This run uses the ASAP7 PDK with modified .lib files. The gates' delay, capacitance and power values were changed, so the results differ from those of the original ASAP7. The other PDK files (.lef, .gds, wire RC) are unchanged.

**src/rtl/control_unit.sv**
```systemverilog
// -----------------------------------------------------------------------------
// control_unit
//
// Mode/field-select controller for the clock/calendar front panel. Button
// strobes move it between normal display, a setup menu and three field-edit
// modes. While a field is being edited, its blink enable alternates with each
// blink_tick event so the display driver can blank that digit pair.
//
// Ports:
//   clk                 in   system clock, rising edge
//   rst                 in   asynchronous reset, active-low
//   display             in   mode button, active-high (press = 0->1)
//   blink_tick          in   blink timebase, each 0->1 is one blink event
//   setup_second_day    in   seconds/day select button, active-low (press = 1->0)
//   setup_minute_month  in   minutes/month select button, active-low
//   setup_hour_year     in   hours/year select button, active-low
//   blink_sec_day       out  1 = blank seconds/day field in this blink phase
//   blink_min_month     out  1 = blank minutes/month field
//   blink_hour_year     out  1 = blank hours/year field
// -----------------------------------------------------------------------------
module control_unit #(
  parameter int SYNC_STAGES = 2
) (
  input  logic clk,
  input  logic rst,
  input  logic display,
  input  logic blink_tick,
  input  logic setup_second_day,
  input  logic setup_minute_month,
  input  logic setup_hour_year,
  output logic blink_sec_day,
  output logic blink_min_month,
  output logic blink_hour_year
);

  // A single flop is not a synchronizer; clamp to two stages.
  localparam int SS = (SYNC_STAGES < 2) ? 2 : SYNC_STAGES;

  typedef enum logic [2:0] {
    ST_DISPLAY = 3'd0,
    ST_SETUP   = 3'd1,
    ST_SEC     = 3'd2,
    ST_MIN     = 3'd3,
    ST_HOUR    = 3'd4
  } state_t;

  logic [SS-1:0] disp_sync_q;
  logic [SS-1:0] tick_sync_q;
  logic [SS-1:0] sec_sync_q;
  logic [SS-1:0] min_sync_q;
  logic [SS-1:0] hour_sync_q;

  logic disp_prev_q;
  logic tick_prev_q;
  logic sec_prev_q;
  logic min_prev_q;
  logic hour_prev_q;

  logic disp_pulse;
  logic tick_pulse;
  logic sec_pulse;
  logic min_pulse;
  logic hour_pulse;

  state_t state_q, state_d;
  logic   phase_q, phase_d;
  logic   enter_field;

  // Synchronizers and edge flops. Reset values equal the idle level of each
  // input so that releasing reset with buttons idle never looks like a press.
  always_ff @(posedge clk or negedge rst) begin
    if (!rst) begin
      disp_sync_q <= '0;
      tick_sync_q <= '0;
      sec_sync_q  <= '1;
      min_sync_q  <= '1;
      hour_sync_q <= '1;
      disp_prev_q <= 1'b0;
      tick_prev_q <= 1'b0;
      sec_prev_q  <= 1'b1;
      min_prev_q  <= 1'b1;
      hour_prev_q <= 1'b1;
    end else begin
      disp_sync_q <= {disp_sync_q[SS-2:0], display};
      tick_sync_q <= {tick_sync_q[SS-2:0], blink_tick};
      sec_sync_q  <= {sec_sync_q[SS-2:0],  setup_second_day};
      min_sync_q  <= {min_sync_q[SS-2:0],  setup_minute_month};
      hour_sync_q <= {hour_sync_q[SS-2:0], setup_hour_year};
      disp_prev_q <= disp_sync_q[SS-1];
      tick_prev_q <= tick_sync_q[SS-1];
      sec_prev_q  <= sec_sync_q[SS-1];
      min_prev_q  <= min_sync_q[SS-1];
      hour_prev_q <= hour_sync_q[SS-1];
    end
  end

  // Rising edge for active-high inputs, falling edge for active-low buttons.
  assign disp_pulse = disp_sync_q[SS-1] & ~disp_prev_q;
  assign tick_pulse = tick_sync_q[SS-1] & ~tick_prev_q;
  assign sec_pulse  = ~sec_sync_q[SS-1]  & sec_prev_q;
  assign min_pulse  = ~min_sync_q[SS-1]  & min_prev_q;
  assign hour_pulse = ~hour_sync_q[SS-1] & hour_prev_q;

  always_ff @(posedge clk or negedge rst) begin
    if (!rst) begin
      state_q <= ST_DISPLAY;
      phase_q <= 1'b0;
    end else begin
      state_q <= state_d;
      phase_q <= phase_d;
    end
  end

  always_comb begin
    state_d     = state_q;
    phase_d     = phase_q;
    enter_field = 1'b0;

    case (state_q)
      ST_DISPLAY: begin
        if (disp_pulse) state_d = ST_SETUP;
      end
      ST_SETUP, ST_SEC, ST_MIN, ST_HOUR: begin
        // display outranks the field buttons; among fields sec > min > hour.
        if (disp_pulse) begin
          state_d = ST_DISPLAY;
        end else if (sec_pulse) begin
          state_d     = ST_SEC;
          enter_field = 1'b1;
        end else if (min_pulse) begin
          state_d     = ST_MIN;
          enter_field = 1'b1;
        end else if (hour_pulse) begin
          state_d     = ST_HOUR;
          enter_field = 1'b1;
        end
      end
      default: state_d = ST_DISPLAY;
    endcase

    // Entering (or re-selecting) a field starts in the blanked phase, and that
    // takes precedence over a coincident blink tick.
    if (enter_field) begin
      phase_d = 1'b1;
    end else if (state_d == ST_SEC || state_d == ST_MIN || state_d == ST_HOUR) begin
      if (tick_pulse) phase_d = ~phase_q;
    end else begin
      phase_d = 1'b0;
    end
  end

  // Moore outputs straight from registered state, so reset clears them at once.
  assign blink_sec_day   = (state_q == ST_SEC)  & phase_q;
  assign blink_min_month = (state_q == ST_MIN)  & phase_q;
  assign blink_hour_year = (state_q == ST_HOUR) & phase_q;

endmodule

```
**config.mk**
```make
export PLATFORM = asap7
export DESIGN_NAME = control_unit
export DESIGN_NICKNAME = d
export VERILOG_FILES = /design/src/rtl/control_unit.sv
export SDC_FILE = /design/constraint.sdc
export NUM_CORES = 1
export LEC_CHECK = 0
export ABC_CLOCK_PERIOD_IN_PS = 380
export BUFFER_PORTS_ARGS = -buffer_cell BUFx2_ASAP7_75t_R
export CAP_MARGIN = 20
export CORE_MARGIN = 1
export CORE_UTILIZATION = 49
export CORNER = WC
export DETAILED_ROUTE_END_ITERATION = 8
export HOLD_SLACK_MARGIN = 3.0
export PLACE_DENSITY_LB_ADDON = 0.15
export RECOVER_POWER = 25
export SLEW_MARGIN = 0
export SYNTH_ARGS = -nofsm -noshare
export SYNTH_HDL_FRONTEND = slang
export SYNTH_SLANG_ARGS = --single-unit
export WC_NLDM_LIB_FILES = /design/modified/asap7sc7p5t_AO_RVT_SS_nldm_211120.lib /design/modified/asap7sc7p5t_INVBUF_RVT_SS_nldm_220122.lib /design/modified/asap7sc7p5t_OA_RVT_SS_nldm_211120.lib /design/modified/asap7sc7p5t_SIMPLE_RVT_SS_nldm_211120.lib /design/modified/asap7sc7p5t_SEQ_RVT_SS_nldm_220123.lib
```
**constraint.sdc**
```tcl
# times in ps, capacitances in fF
create_clock -name clk -period 380 [get_ports clk]
set_clock_uncertainty 5 [all_clocks]
set_input_delay 38 -clock clk [delete_from_list [all_inputs] [get_ports clk]]
set_output_delay 38 -clock clk [all_outputs]
set_load 1 [all_outputs]
```
**asap7_excerpts/config.mk**
```make
# Excerpt of asap7/config.mk
# The design's config.mk overrides what is set with ?=.
export DONT_USE_CELLS          = *x1p*_ASAP7* *xp*_ASAP7*
export DONT_USE_CELLS          += SDF* ICG*
export PLACE_DENSITY ?= 0.60
export MIN_ROUTING_LAYER       ?= M2
export MIN_CLK_ROUTING_LAYER   ?= M4
export MAX_ROUTING_LAYER       ?= M7
```
**asap7_excerpts/tech.lef**
```lef
# Excerpt of asap7/lef/asap7_tech_1x_201209.lef
LAYER M1
  TYPE ROUTING ;
  DIRECTION VERTICAL ;
  PITCH 0.036 ;
  WIDTH 0.018 ;
END M1
LAYER M2
  TYPE ROUTING ;
  DIRECTION HORIZONTAL ;
  WIDTH 0.018 ;
  PITCH 0.045 0.036 ;
END M2
LAYER M3
  TYPE ROUTING ;
  DIRECTION VERTICAL ;
  PITCH 0.036 ;
  WIDTH 0.018 ;
END M3
LAYER M4
  TYPE ROUTING ;
  DIRECTION HORIZONTAL ;
  PITCH 0.048 ;
  WIDTH 0.024 ;
END M4
LAYER M5
  TYPE ROUTING ;
  DIRECTION VERTICAL ;
  PITCH 0.048 ;
  WIDTH 0.024 ;
END M5
LAYER M6
  TYPE ROUTING ;
  DIRECTION HORIZONTAL ;
  PITCH 0.064 ;
  WIDTH 0.032 ;
END M6
LAYER M7
  TYPE ROUTING ;
  DIRECTION VERTICAL ;
  PITCH 0.064 ;
  WIDTH 0.032 ;
  TYPE ROUTING ;
  DIRECTION VERTICAL ;
END M7
# Excerpt of asap7/lef/asap7sc7p5t_28_R_1x_220121a.lef
SITE asap7sc7p5t
  CLASS CORE ;
  SIZE 0.054 BY 0.270 ;
END asap7sc7p5t
```
**asap7_excerpts/setRC.tcl**
```tcl
# Excerpt of asap7/setRC.tcl
# Resistance in kohm and capacitance in fF, per um of wire. Final timing uses extracted values instead.
set_layer_rc -layer M2 -resistance 4.62311E-02 -capacitance 1.84542E-01
set_layer_rc -layer M3 -resistance 3.63251E-02 -capacitance 1.53955E-01
set_layer_rc -layer M4 -resistance 2.03083E-02 -capacitance 1.89434E-01
set_layer_rc -layer M5 -resistance 1.93005E-02 -capacitance 1.71593E-01
set_layer_rc -layer M6 -resistance 1.18619E-02 -capacitance 1.76146E-01
set_layer_rc -layer M7 -resistance 1.25311E-02 -capacitance 1.47030E-01
set_wire_rc -signal -resistance 3.23151E-02 -capacitance 1.73323E-01
set_wire_rc -clock -resistance 5.13971E-02 -capacitance 1.44549E-01
```
**asap7_excerpts/modified/cells.lib**
```liberty
/* Modified .lib (not the original ASAP7 values) */
/* An excerpt, not the whole library; the values are the modified ones that the flow read. It holds,
   for a selection of cell families, the type with the most instances after synthesis of run 1. It
   also covers part of the worst setup path after synthesis of run 1. Some of that path's arcs have
   their delay table, with only the index points near the path's slews and loads. Where several
   tables fit an arc's edges, the slowest sets its delay; tables that set no delay on this path are
   left out. The other tables are samples, cut to their first index points. All files have the units
   and conditions of the first. Other cells, attributes and tables are omitted. */
/* /design/modified/asap7sc7p5t_AO_RVT_SS_nldm_211120.lib (modified) */
library (asap7sc7p5t_AO_RVT_SS_nldm_211120) {
  delay_model : table_lookup;
  capacitive_load_unit (1,ff);
  leakage_power_unit : "1pW";
  time_unit : "1ps";
  voltage_unit : "1V";
  nom_voltage : 0.63;
  lu_table_template (delay_template_7x7_x1) {
    variable_1 : input_net_transition;
    variable_2 : total_output_net_capacitance;
  }
  cell (AO21x1_ASAP7_75t_R) {
    area : 0.08748;
    leakage_power () {
      value : 781.829;
    }
    pin (Y) {
      direction : output;
      function : "(A1 * A2) + (B)";
      max_capacitance : 46.08;
    }
    pin (A1) {
      direction : input;
      capacitance : 0.612262;
    }
    pin (A2) {
      direction : input;
      capacitance : 0.62862;
    }
    pin (B) {
      direction : input;
      capacitance : 0.629678;
    }
  }
  cell (AOI21x1_ASAP7_75t_R) {
    area : 0.11664;
    pin (Y) {
      direction : output;
      function : "(!A1 * !B) + (!A2 * !B)";
      max_capacitance : 23.04;
      timing () {
        related_pin : "B";
        timing_sense : negative_unate;
        timing_type : combinational;
        when : "(A1 * !A2)";
        cell_rise (delay_template_7x7_x1) {
          index_1 ("10, 20, 40");
          index_2 ("0.72, 1.44, 2.88");
          values ( \
            "14.8369, 19.115, 27.5858", \
            "17.5313, 21.7711, 30.1558", \
            "22.1354, 27.3214, 35.8075" \
          );
        }
      }
    }
    pin (A1) {
      direction : input;
      capacitance : 1.22505;
    }
    pin (A2) {
      direction : input;
      capacitance : 1.05357;
    }
    pin (B) {
      direction : input;
      capacitance : 1.26896;
    }
  }
}
/* /design/modified/asap7sc7p5t_INVBUF_RVT_SS_nldm_220122.lib (modified) */
library (asap7sc7p5t_INVBUF_RVT_SS_nldm_211120) {
  lu_table_template (delay_template_7x7_x1) {
    variable_1 : input_net_transition;
    variable_2 : total_output_net_capacitance;
  }
  power_lut_template (power_template_7x7_x1) {
    variable_1 : input_transition_time;
    variable_2 : total_output_net_capacitance;
  }
  cell (INVx1_ASAP7_75t_R) {
    area : 0.04374;
    leakage_power () {
      value : 509.154;
    }
    pin (Y) {
      direction : output;
      function : "!A";
      max_capacitance : 46.08;
      timing () {
        related_pin : "A";
        timing_sense : negative_unate;
        timing_type : combinational;
        cell_rise (delay_template_7x7_x1) {
          index_1 ("5, 10, 20");
          index_2 ("0.72, 1.44, 2.88");
          values ( \
            "7.2533, 10.675, 17.4315", \
            "8.54502, 11.9903, 18.7545", \
            "11.1033, 14.621, 21.4004" \
          );
        }
      }
      internal_power () {
        related_pin : "A";
        rise_power (power_template_7x7_x1) {
          index_1 ("5, 10");
          index_2 ("0.72, 1.44, 2.88");
          values ( \
            "0.109301, 0.110989, 0.112188", \
            "0.106177, 0.108582, 0.109996" \
          );
        }
      }
    }
    pin (A) {
      direction : input;
      capacitance : 0.561403;
    }
  }
}
/* /design/modified/asap7sc7p5t_OA_RVT_SS_nldm_211120.lib (modified) */
library (asap7sc7p5t_OA_RVT_SS_nldm_211120) {
  lu_table_template (delay_template_7x7_x1) {
    variable_1 : input_net_transition;
    variable_2 : total_output_net_capacitance;
  }
  cell (OAI21x1_ASAP7_75t_R) {
    area : 0.11664;
    leakage_power () {
      value : 1069.16;
    }
    pin (Y) {
      direction : output;
      function : "(!A1 * !A2) + (!B)";
      max_capacitance : 46.08;
      timing () {
        related_pin : "A1";
        timing_sense : negative_unate;
        timing_type : combinational;
        cell_rise (delay_template_7x7_x1) {
          index_1 ("5, 10, 20");
          index_2 ("0.72, 1.44");
          values ( \
            "7.70717, 10.092", \
            "8.42668, 10.8002", \
            "9.96968, 12.3492" \
          );
        }
      }
    }
    pin (A1) {
      direction : input;
      capacitance : 1.27502;
    }
    pin (A2) {
      direction : input;
      capacitance : 1.08422;
    }
    pin (B) {
      direction : input;
      capacitance : 1.44777;
    }
  }
}
/* /design/modified/asap7sc7p5t_SIMPLE_RVT_SS_nldm_211120.lib (modified) */
library (asap7sc7p5t_SIMPLE_RVT_SS_nldm_211120) {
  lu_table_template (delay_template_7x7_x1) {
    variable_1 : input_net_transition;
    variable_2 : total_output_net_capacitance;
  }
  power_lut_template (power_template_7x7_x1) {
    variable_1 : input_transition_time;
    variable_2 : total_output_net_capacitance;
  }
  cell (AND2x4_ASAP7_75t_R) {
    area : 0.1458;
    pin (Y) {
      direction : output;
      function : "(A * B)";
      max_capacitance : 184.32;
      timing () {
        related_pin : "B";
        timing_sense : positive_unate;
        timing_type : combinational;
        cell_fall (delay_template_7x7_x1) {
          index_1 ("40, 80, 160");
          index_2 ("2.88, 5.76, 11.52");
          values ( \
            "26.8568, 29.9163, 35.2784", \
            "34.2259, 37.5607, 43.1117", \
            "44.1378, 47.8713, 53.6921" \
          );
        }
      }
    }
    pin (A) {
      direction : input;
      capacitance : 0.819419;
    }
    pin (B) {
      direction : input;
      capacitance : 0.786791;
    }
  }
  cell (AND3x1_ASAP7_75t_R) {
    area : 0.08748;
    leakage_power () {
      value : 859.446;
    }
    pin (Y) {
      direction : output;
      function : "(A * B * C)";
      max_capacitance : 46.08;
      internal_power () {
        related_pin : "C";
        rise_power (power_template_7x7_x1) {
          index_1 ("5, 10");
          index_2 ("0.72, 1.44, 2.88");
          values ( \
            "0.0945021, 0.0980138, 0.101625", \
            "0.0922468, 0.0956805, 0.0992877" \
          );
        }
      }
    }
    pin (A) {
      direction : input;
      capacitance : 0.471854;
    }
    pin (B) {
      direction : input;
      capacitance : 0.439574;
    }
    pin (C) {
      direction : input;
      capacitance : 0.438895;
    }
  }
  cell (NOR2x1_ASAP7_75t_R) {
    area : 0.08748;
    leakage_power () {
      value : 743.892;
    }
    pin (Y) {
      direction : output;
      function : "(!A * !B)";
      max_capacitance : 46.08;
      timing () {
        related_pin : "A";
        timing_sense : negative_unate;
        timing_type : combinational;
        cell_rise (delay_template_7x7_x1) {
          index_1 ("5, 10, 20");
          index_2 ("0.72, 1.44");
          values ( \
            "8.92461, 11.9007", \
            "9.96915, 12.9673", \
            "11.7774, 14.798" \
          );
        }
      }
    }
    pin (A) {
      direction : input;
      capacitance : 1.05303;
    }
    pin (B) {
      direction : input;
      capacitance : 1.07033;
    }
  }
  cell (OR4x1_ASAP7_75t_R) {
    area : 0.10206;
    leakage_power () {
      value : 485.486;
    }
    pin (Y) {
      direction : output;
      function : "(A) + (B) + (C) + (D)";
      max_capacitance : 46.08;
      timing () {
        related_pin : "A";
        timing_sense : positive_unate;
        timing_type : combinational;
        cell_rise (delay_template_7x7_x1) {
          index_1 ("5, 10, 20");
          index_2 ("0.72, 1.44, 2.88");
          values ( \
            "10.0533, 12.5981, 17.4736", \
            "11.0306, 13.5759, 18.4779", \
            "12.8745, 15.4251, 20.2704" \
          );
        }
      }
    }
    pin (A) {
      direction : input;
      capacitance : 0.698025;
    }
    pin (B) {
      direction : input;
      capacitance : 0.642449;
    }
    pin (C) {
      direction : input;
      capacitance : 0.637375;
    }
    pin (D) {
      direction : input;
      capacitance : 0.661432;
    }
  }
  cell (TIEHIx1_ASAP7_75t_R) {
    area : 0.04374;
    leakage_power () {
      value : 0.620686;
    }
    pin (H) {
      direction : output;
      function : "1";
    }
  }
  cell (XNOR2x1_ASAP7_75t_R) {
    area : 0.17496;
    leakage_power () {
      value : 1462.4;
    }
    pin (Y) {
      direction : output;
      function : "(A * B) + (!A * !B)";
      max_capacitance : 46.08;
      timing () {
        related_pin : "B";
        timing_sense : positive_unate;
        timing_type : combinational;
        when : "A";
        cell_fall (delay_template_7x7_x1) {
          index_1 ("5, 10");
          index_2 ("0.72, 1.44");
          values ( \
            "22.5314, 25.8386", \
            "24.1013, 27.4069" \
          );
        }
      }
    }
    pin (A) {
      direction : input;
      capacitance : 1.42096;
    }
    pin (B) {
      direction : input;
      capacitance : 1.42996;
    }
  }
}
/* /design/modified/asap7sc7p5t_SEQ_RVT_SS_nldm_220123.lib (modified) */
library (asap7sc7p5t_SEQ_RVT_SS_nldm_220123) {
  lu_table_template (delay_template_7x7) {
    variable_1 : input_net_transition;
    variable_2 : total_output_net_capacitance;
  }
  power_lut_template (passive_power_template_7x1) {
    variable_1 : input_transition_time;
  }
  cell (DFFASRHQNx1_ASAP7_75t_R) {
    area : 0.37908;
    leakage_power () {
      value : 2522.77;
    }
    pin (QN) {
      direction : output;
      function : "IQN";
      max_capacitance : 46.08;
      timing () {
        related_pin : "CLK";
        timing_sense : non_unate;
        timing_type : rising_edge;
        cell_fall (delay_template_7x7) {
          index_1 ("5, 10");
          index_2 ("1.44, 2.88, 5.76");
          values ( \
            "66.3768, 76.8816, 92.0886", \
            "67.7482, 78.255, 93.4516" \
          );
        }
      }
    }
    pin (CLK) {
      direction : input;
      capacitance : 0.381904;
      internal_power () {
        when : "(!D * !RESETN * !SETN * !QN)";
        rise_power (passive_power_template_7x1) {
          index_1 ("5, 10, 20");
          values ( \
            "0.320525, 0.318151, 0.314391" \
          );
        }
      }
    }
    pin (D) {
      direction : input;
      capacitance : 0.464474;
    }
    pin (RESETN) {
      direction : input;
      capacitance : 0.619542;
    }
    pin (SETN) {
      direction : input;
      capacitance : 0.903241;
    }
    ff (IQN,IQNN) {
      clear : "!SETN";
      clocked_on : "CLK";
      next_state : "!D";
      preset : "!RESETN";
    }
  }
}
```
# results with the modified .lib
# The excerpt's cells in the synthesized netlist of run 1

Cells by type:

| cell             | number | total area (um2) |
|---|---|---|
| DFFASRHQNx1      | 19     | 7.203 |
| INVx1            | 14     | 0.612 |
| AND3x1           | 3      | 0.262 |
| OAI21x1          | 2      | 0.233 |
| AO21x1           | 2      | 0.175 |
| XNOR2x1          | 1      | 0.175 |
| AND2x4           | 1      | 0.146 |
| AOI21x1          | 1      | 0.117 |
| OR4x1            | 1      | 0.102 |
| NOR2x1           | 1      | 0.087 |
| TIEHIx1          | 1      | 0.044 |
| other types (10) | 10     | 1.050 |
| total            | 56     | 10.206 |

# Cell delays on the worst setup path before layout of run 1

OpenSTA, ideal clock, no wires.

Kind: register to register
Launch clock arrival: 0.0 ps

Arc by arc:

| cell        | arc       | edge in and out | input slew (ps) | fanout | output load (fF) | arc delay (ps) |
|---|---|---|---|---|---|---|
| DFFASRHQNx1 | CLK -> QN | rise -> fall    | 0.0             | 5      | 3.85             | 80.6 |
| AND2x4      | B -> Y    | fall -> fall    | 51.2            | 3      | 2.29             | 28.3 |
| XNOR2x1     | B -> Y    | fall -> fall    | 9.9             | 1      | 1.27             | 26.6 |
| AOI21x1     | B -> Y    | fall -> rise    | 21.2            | 4      | 2.03             | 25.5 |
| AO32x1      | A3 -> Y   | rise -> rise    | 36.6            | 1      | 0.46             | 34.0 |

Arrival: 195.0 ps
Data required time: 349.0 ps
Slack: 154.0 ps

# results with the modified .lib
==> results.py, run 1 <==
metrics = {
    "run_status": {
        "status": "completed",
    },
    "critical_path": {
        "start_kind": "register",
        "crit_chain": "INVx1 -> OR4x1 -> INVx1 -> BUFx2",
        "critPathSlowestCell": "DFFASRHQNx1",
        "crit_required_ps": 337,
        "critPathMaxFanout": 4,
        "critPathArrivalTime_ps": 203,
        "worst_path_largest_cell_delay_ps": 81,
        "cpMostUsedCell": "INVx1",
        "critPathKind": "register to output pin",
        "end_kind": "output pin",
    },
    "finish": {
        "syn_to_final_growth_pct": 33.7,
        "instances_no_fill": 130,
        "final_cell_mix": "23 x BUFx2, 19 x DFFASRHQNx1, 19 x TIEHIx1, 15 x INVx1, 3 x AND3x1",
        "final_area_um2": 13.6,
        "utilization": 0.696,
        "fin_nets": 106,
        "mostFrequentLayoutCell": "BUFx2",
        "drive_gt1_frac": 0.306,
        "antenna_cells": 0,
        "nFillCells": 93,
        "seqCellArea_um2": 7.20,
        "multi_input_area_um2": 2.29,
    },
    "route": {
        "drtIter0Drc": 16,
        "drcViolationCount": 0,
        "m4_wirelength_um": 17,
        "routedWlPerCell_um": 1.02,
        "drtAntennaViolNets": 0,
        "route.m3.wl_um": 71,
        "drt_first_pass_iters": 3,
        "wl_um": 133,
        "wl_m2_um": 42,
        "vias": 592,
        "via_per_inst": 4.55,
    },
    "floorplanning": {
        "initial_core_util": 0.521,
        "dieArea_um2": 43.1,
        "die_h_um": 6.56,
        "coreArea_um2": 19.6,
        "rows": 16,
        "io_pins": 10,
        "chipWidth_um": 6.56,
    },
    "yosys": {
        "ys.warnings.count": 1,
        "synth_area_um2": 10.2,
        "synth.avg_cell_area_um2": 0.182,
        "syn-instance-count": 56,
        "async_flop_share": 1.00,
        "yosysUniqueCellTypes": 21,
        "synthFlopType": "DFFASRHQNx1",
        "ys_ff_latch": 19,
        "seq_area_frac_synth": 0.706,
    },
    "timing": {
        "setup-violations-final": 0,
        "finalHoldViolations": 0,
        "rsz0062_at_grt": "false",
        "max-slew-margin-rel": 0.739,
        "fin_crit_sh": 0.646,
        "fin_crit_ps": 246,
        "fmax_mhz": 4070,
        "maxSlewViolCount": 0,
        "setup_tns_ps": 0,
        "worstMarginPinSlew_ps": 83.6,
    },
    "placement": {
        "dp_hpwl_um": 100,
        "dpl_cell_area_um2": 12.6,
        "placed_cells": 115,
        "gp_congestion": 0.474,
        "io_buffers": 9,
    },
    "flow_run": {
        "drv_cap": 0,
    },
    "global_routing": {
        "grt-ovfl-total": 0,
        "grt_first_pass_wirelength_um": 241,
        "grt_max_degree": 20,
        "global_route.usage.total": 0.0444,
        "grt_pass1_vias": 630,
    },
    "clock_network": {
        "postCtsSetupBuffers": 0,
        "cts-root-buf": "BUFx2",
        "clock_latency_ps": 40,
        "clkTransAtPathRegs_ps": 29,
        "numCtsBuffers": 3,
        "tritoncts": "built",
        "htree_levels": 1,
        "cts_sinks": 19,
        "clock_path_buffers": 2,
    },
    "power_and_ir_drop": {
        "p_leak_nw": 60.5,
        "ir_drop_uv": 2840,
        "p_per_area_nw_per_um2": 7640,
        "power_uw": 104,
    },
    "hold_path": {
        "hold_class": "primary input to asynchronous set/reset pin",
    },
}
## metrics by stage
step / setup slack, ps / hold slack [ps]
4_1_cts: 134 / 3.67
3_5_place_dp: 144 / 34.9
5_1_grt: 125 / 10.9
3_3_place_gp: 149 / 34.8
6_report: 134 / 11.9
2_1_floorplan: 154 / 1.30
## cells in the mapped netlist, drive strengths merged (2+ instances only)
master,number,area share
AO21,2,0.017
DFFASRHQN,19,0.71
AND3,3,0.026
AND2,2,0.023
INV,15,0.066
OAI21,2,0.023
## power by group
group / internal, mW / switching [mW]
Combinational: 0.0104 / 0.00835
Sequential: 0.0612 / 0.00352
Clock: 0.00833 / 0.0125
Total: 0.0799 / 0.0243
## worst max-delay path: cells and delay by family (launching register included)
kind | cells | cell delay (ps)
AND/OR/NAND/NOR | 1 | 32
flip-flops | 1 | 81
buffers and inverters | 3 | 49
## layout make-up
cell class                 instances  area share
tie                               19      0.0609
sequential                        19       0.528
inverter                          15      0.0491
timing repair buffer              20       0.107
tap                               32      0.0684
clock inverter                     1     0.00321
multi-input combinational         21       0.168
clock buffer                       3      0.0160
## kinds of logic after synthesis
logic type | after synthesis | synth area share
flops | 19 | 0.706
buf+inv | 15 | 0.0657
compound gates | 10 | 0.113
simple gates | 10 | 0.0943
xor+xnor | 1 | 0.0171
other cells | 1 | 0.00429
## what timing repair did
item | 4_1_cts | 5_1_grt
endpoints found under the hold margin | 15 | 5
resized for setup | 0 | 0
hold buffers | 6 | 5
## per-layer routing
metal	global-route usage	share of wire	vias up
M7	0	0	-
M6	0	0	0
M5	0.0152	0.015	0
M4	0.0277	0.13	5
M3	0.100	0.53	27
M2	0.0737	0.32	323
M1	-	-	237
## sequential cells by signal (all words and copies together) (netlist names), 2 cells and up
name         flops
disp_sync_q      2
hour_sync_q      2
min_sync_q       2
sec_sync_q       2
state_q          3
tick_sync_q      2
## final timing paths
kind	startpoint	endpoint	slack [ps]	depth (start not counted)
setup / recovery	state_q[2]$_DFF_PN0_	blink_min_month	134	4
hold / removal	rst	tick_prev_q$_DFF_PN0_	12	2
setup reg to reg	state_q[1]$_DFF_PN0_	state_q[0]$_DFF_PN0_	144	4
hold reg to reg	tick_sync_q[0]$_DFF_PN0_	tick_sync_q[1]$_DFF_PN0_	42	1
max in group asynchronous	rst	hour_sync_q[1]$_DFF_PN1_	315	2
min in group clk	setup_minute_month	min_sync_q[0]$_DFF_PN1_	19	3
Power figures use the tool's default switching activity.
==> run 2: changes to the inputs <==
--- a/config.mk
+++ b/config.mk
@@ -5,7 +5,7 @@
 export SDC_FILE = /design/constraint.sdc
 export NUM_CORES = 1
 export LEC_CHECK = 0
-export ABC_CLOCK_PERIOD_IN_PS = 380
+export ABC_CLOCK_PERIOD_IN_PS = 235
 export BUFFER_PORTS_ARGS = -buffer_cell BUFx2_ASAP7_75t_R
 export CAP_MARGIN = 20
 export CORE_MARGIN = 1
==> constraint.sdc (replaced) <==
# times in ps, capacitances in fF
create_clock -name clk -period 235 [get_ports clk]
set_clock_uncertainty 5 [all_clocks]
set_input_delay 23.5 -clock clk [delete_from_list [all_inputs] [get_ports clk]]
set_output_delay 23.5 -clock clk [all_outputs]
set_load 1 [all_outputs]
# results with the modified .lib
==> results.py, run 2 (synthesis results as in run 1) <==
metrics = {
    "timing": {
        "setup-violations-final": 0,
        "max-slew-margin-rel": 0.833,
        "maxSlewViolCount": 0,
        "fmax_mhz": 4410,
        "finalHoldViolations": 0,
        "setup_tns_ps": 0,
        "fin_crit_sh": 0.965,
        "rsz0062_at_grt": "false",
        "worstMarginPinSlew_ps": 53.4,
        "fin_crit_ps": 227,
    },
    "finish": {
        "utilization": 0.719,
        "final_cell_mix": "28 x BUFx2, 19 x DFFASRHQNx1, 19 x TIEHIx1, 15 x INVx1, 3 x AND3x1",
        "syn_to_final_growth_pct": 38.1,
        "drive_gt1_frac": 0.346,
        "largest_reg_flops": 3,
        "fin_nets": 112,
        "antenna_cells": 0,
        "largest_register": "state_q",
        "mostFrequentLayoutCell": "BUFx2",
    },
    "power_and_ir_drop": {
        "p_per_area_nw_per_um2": 12300,
        "pwr-share-comb": 0.215,
        "swShare": 0.230,
        "switchingPower_uw": 39.7,
        "seq_power_share": 0.593,
        "ir_drop_uv": 4560,
        "p_int_uw": 133,
        "clkPwrFrac": 0.192,
        "p_leak_nw": 63.9,
    },
    "critical_path": {
        "r2r_start": "state_q[1]$_DFF_PN0_",
        "critPathKind": "register to register",
        "cp-startpoint": "state_q[1]$_DFF_PN0_",
        "critPathMaxFanout": 4,
        "end_kind": "register",
        "critPathArrivalTime_ps": 243,
        "crit_required_ps": 252,
        "start_kind": "register",
        "reg2reg_slack_ps": 8,
    },
    "route": {
        "drtIter0Drc": 24,
        "vias": 630,
        "via_per_inst": 4.63,
        "wl_um": 145,
        "drtAntennaViolNets": 0,
        "drt_first_pass_iters": 3,
        "routedWlPerCell_um": 1.07,
        "drcViolationCount": 0,
    },
    "placement": {
        "io_buffers": 9,
        "dp_hpwl_um": 103,
        "gp_congestion": 0.474,
    },
    "clock_network": {
        "cts_sinks": 19,
        "tritoncts": "built",
        "cts-root-buf": "BUFx2",
        "htree_levels": 1,
        "clkTransAtPathRegs_ps": 28,
        "clock_path_buffers": 2,
        "numCtsBuffers": 3,
        "clock_latency_ps": 40,
    },
    "global_routing": {
        "grt-ovfl-total": 0,
        "gr-usage-m4": 0.0228,
        "global_route.usage.total": 0.0492,
        "grt_first_pass_wirelength_um": 258,
        "m3_usage": 0.114,
        "grt.busiest_layer": "M3",
        "use_m2": 0.0787,
        "grt_pass1_vias": 665,
        "grt_max_degree": 11,
    },
    "floorplanning": {
        "initial_core_util": 0.521,
        "rows": 16,
        "dieArea_um2": 43.1,
        "coreArea_um2": 19.6,
        "die_h_um": 6.56,
        "chipWidth_um": 6.56,
        "io_pins": 10,
    },
    "run_status": {
        "status": "completed",
    },
    "hold_path": {
        "hold_class": "primary input to asynchronous set/reset pin",
    },
    "flow_run": {
        "drv_cap": 0,
    },
}
## run 2: cell types whose count changed in the layout (fill, tap and decap cells not counted)
cell / delta
BUFx2: +5
BUFx3: +1
## run 2: power by group through the flow
stage / logic, mW / registers, mW / clock network [mW]
finish: 0.0372 / 0.102 / 0.0331
global route: 0.0391 / 0.103 / 0.0360
CTS: 0.0351 / 0.103 / 0.0336
detailed placement: 0.0315 / 0.105 / 0
global placement: 0.0314 / 0.105 / 0
floorplan: 0.0225 / 0.106 / 0
## run 2: final timing paths
kind / end / cells past startpoint
min: sec_prev_q$_DFF_PN1_ / 3
max reg2reg: state_q[0]$_DFF_PN0_ / 5
min in group clk: sec_sync_q[0]$_DFF_PN1_ / 3
min reg2reg: sec_sync_q[1]$_DFF_PN1_ / 1
max in group asynchronous: tick_prev_q$_DFF_PN0_ / 4
max: state_q[0]$_DFF_PN0_ / 5
## run 2: cell type report
cell class	count	area [um^2]
Timing Repair Buffer	26	1.91
Tie cell	19	0.831
Sequential cell	19	7.20
Tap cell	32	0.933
Clock inverter	1	0.0437
Inverter	15	0.671
Multi-Input combinational cell	21	2.29
Clock buffer	3	0.219
Fill cell	111	5.50
## run 2: repair_timing
action | CTS | global route
gates resized for setup | 0 | 1
endpoints found under the setup margin | 0 | 2
hold buffers | 13 | 0
hold endpoints to repair | 24 | 0
setup buffers | 0 | 2
## run 2: per-stage QoR
step	hold WS, ps	std cells	power [mW]	area (um^2)	setup WS (ps)
final	4.79	136	0.173	14.1	8.19
after detailed placement	20.4	117	0.136	12.7	22.3
after global routing	3.00	136	0.178	14.1	1.23
after global placement	20.3	117	0.136	12.7	24.6
after floorplan	-13.2	74	0.128	11.0	8.99
after CTS	4.42	134	0.172	13.9	2.97
## run 2: worst max-delay path: stages, from the launching register on
cell,delay (ps)
DFFASRHQNx1,73
BUFx2,23
AND2x4,19
XNOR2x1,27
AOI21x1,27
AO32x1,35
## run 2: routing by layer
metal / vias up / share of wire / wire [um]
M4: 7 / 0.090 / 13
M3: 31 / 0.56 / 81
M6: 0 / 0 / 0
M2: 343 / 0.32 / 47
M1: 249 / - / -
M5: 0 / 0.021 / 3
M7: - / 0 / 0
==> run 3: changes to the inputs <==
--- a/config.mk
+++ b/config.mk
@@ -11,6 +11,7 @@
 export CORE_MARGIN = 1
 export CORE_UTILIZATION = 49
 export CORNER = WC
+export CTS_BUF_LIST = BUFx4_ASAP7_75t_R BUFx8_ASAP7_75t_R
 export DETAILED_ROUTE_END_ITERATION = 8
 export HOLD_SLACK_MARGIN = 3.0
 export PLACE_DENSITY_LB_ADDON = 0.15
# results with the modified .lib
==> results.py, run 3 (synthesis results as in run 1) <==
metrics = {
    "run_status": {
        "status": "completed",
    },
    "timing": {
        "hold_slack_ps": 10.1,
        "fin_crit_ps": 227,
        "maxSlewViolCount": 0,
        "finalHoldViolations": 0,
        "setup_tns_ps": 0,
        "fin_crit_sh": 0.968,
        "setup-violations-final": 0,
        "fmax_mhz": 4400,
        "max-slew-margin-rel": 0.740,
        "rsz0062_at_grt": "false",
        "worstMarginPinSlew_ps": 83.1,
    },
    "route": {
        "drtAntennaViolNets": 0,
        "routedWlPerCell_um": 1.06,
        "drtIter0Drc": 12,
        "drcViolationCount": 0,
        "drt_first_pass_iters": 2,
        "wl_um": 148,
        "via_per_inst": 4.71,
        "vias": 659,
    },
    "clock_network": {
        "numCtsBuffers": 3,
        "clock_latency_ps": 45,
        "tritoncts": "built",
        "htree_levels": 1,
        "cts-root-buf": "BUFx4",
        "cts_sinks": 19,
        "clkTransAtPathRegs_ps": 19,
        "clock_path_buffers": 2,
    },
    "floorplanning": {
        "dieArea_um2": 43.1,
        "die_h_um": 6.56,
        "initial_core_util": 0.521,
        "rows": 16,
        "chipWidth_um": 6.56,
        "coreArea_um2": 19.6,
        "io_pins": 10,
    },
    "critical_path": {
        "critPathSlowestCell": "DFFASRHQNx1",
        "critPathMaxFanout": 4,
        "r2r_start": "state_q[1]$_DFF_PN0_",
        "cp-startpoint": "state_q[1]$_DFF_PN0_",
        "worst_path_largest_cell_delay_ps": 70,
        "reg2reg_slack_ps": 8,
        "r2r_cells": 5,
        "crit_chain": "BUFx3 -> INVx1 -> AND4x1 -> BUFx2",
        "critPathKind": "register to output pin",
        "crit_required_ps": 207,
        "critPathArrivalTime_ps": 199,
        "crit_path_end": "blink_sec_day",
        "reg2reg_to": "state_q[0]$_DFF_PN0_",
        "start_kind": "register",
        "end_kind": "output pin",
    },
    "placement": {
        "io_buffers": 9,
        "dpl_cell_area_um2": 12.7,
        "gp_congestion": 0.474,
        "dp_hpwl_um": 103,
    },
    "global_routing": {
        "global_route.usage.total": 0.0482,
        "grt_pass1_vias": 673,
        "grt-ovfl-total": 0,
        "m3_usage": 0.110,
        "grt_max_degree": 20,
        "use_m2": 0.0723,
        "grt.busiest_layer": "M3",
        "grt_first_pass_wirelength_um": 250,
        "gr-usage-m4": 0.0267,
    },
    "hold_path": {
        "hold_class": "primary input to asynchronous set/reset pin",
    },
    "power_and_ir_drop": {
        "power_uw": 184,
        "p_leak_nw": 66.7,
        "ir_drop_uv": 4630,
        "p_per_area_nw_per_um2": 12700,
    },
    "finish": {
        "final_cell_mix": "29 x BUFx2, 19 x DFFASRHQNx1, 19 x TIEHIx1, 15 x INVx1",
        "fin_nets": 116,
        "antenna_cells": 0,
        "nFillCells": 109,
        "utilization": 0.739,
        "syn_to_final_growth_pct": 41.9,
        "largest_reg_flops": 3,
        "mostFrequentLayoutCell": "BUFx2",
        "drive_gt1_frac": 0.370,
        "final_area_um2": 14.5,
        "largest_register": "state_q",
    },
    "flow_run": {
        "drv_cap": 0,
    },
}
## run 3: changes by cell type in the layout (fill, tap and decap cells not counted), sizes merged
cell,previous run,this run
BUF,29,33
## run 3: area by class of cell
cell class | count | area [um^2] | share of cell area
clock buffer | 3 | 0.306 | 0.0211
clock inverter | 1 | 0.0437 | 0.00302
inverter | 15 | 0.671 | 0.0463
multi-input combinational | 21 | 2.29 | 0.158
sequential | 19 | 7.20 | 0.497
tap | 32 | 0.933 | 0.0645
tie | 19 | 0.831 | 0.0574
timing repair buffer | 30 | 2.20 | 0.152
## run 3: worst min-delay path by stage
stage | cells past startpoint | startpoint | endpoint
3_5_place_dp | 1 | setup_second_day | sec_sync_q[0]$_DFF_PN1_
6_report | 3 | rst | state_q[0]$_DFF_PN0_
3_3_place_gp | 1 | blink_tick | tick_sync_q[0]$_DFF_PN0_
2_1_floorplan | 0 | rst | hour_prev_q$_DFF_PN1_
4_1_cts | 3 | display | disp_sync_q[0]$_DFF_PN0_
5_1_grt | 3 | rst | tick_sync_q[1]$_DFF_PN0_
## run 3: where the power goes
| group | switching, mW | internal, mW |
|---|---|---|
| clock network | 0.0197 | 0.0230 |
| registers | 0.00351 | 0.0993 |
| logic | 0.0168 | 0.0214 |
## run 3: metrics by stage
stage	std cells	setup slack, ps
floorplan	74	8.99
detailed placement	117	22.3
global placement	117	24.6
CTS	135	1.28
global route	140	1.66
finish	140	7.56
## run 3: critical path: cells and delay by family, from the launching register on
kind                   cells  cell delay [ps]
AND/OR/NAND/NOR            1               30
buffers and inverters      3               54
flip-flops                 1               70
## run 3: routing by layer
layer  wire, um  vias to the layer above  share of wire
M3           84                       32           0.57
M2           44                      360           0.30
M5            5                        0          0.034
M4           13                       10          0.088
M6            0                        0              0
M1            -                      257              -
M7            0                        -              0
## run 3: repair_timing
item | 4_1_cts | 5_1_grt
hold endpoints to repair | 24 | 3
resized for setup | 0 | 1
endpoints found under the setup margin | 0 | 3
hold buffers | 14 | 3
setup buffers | 0 | 2
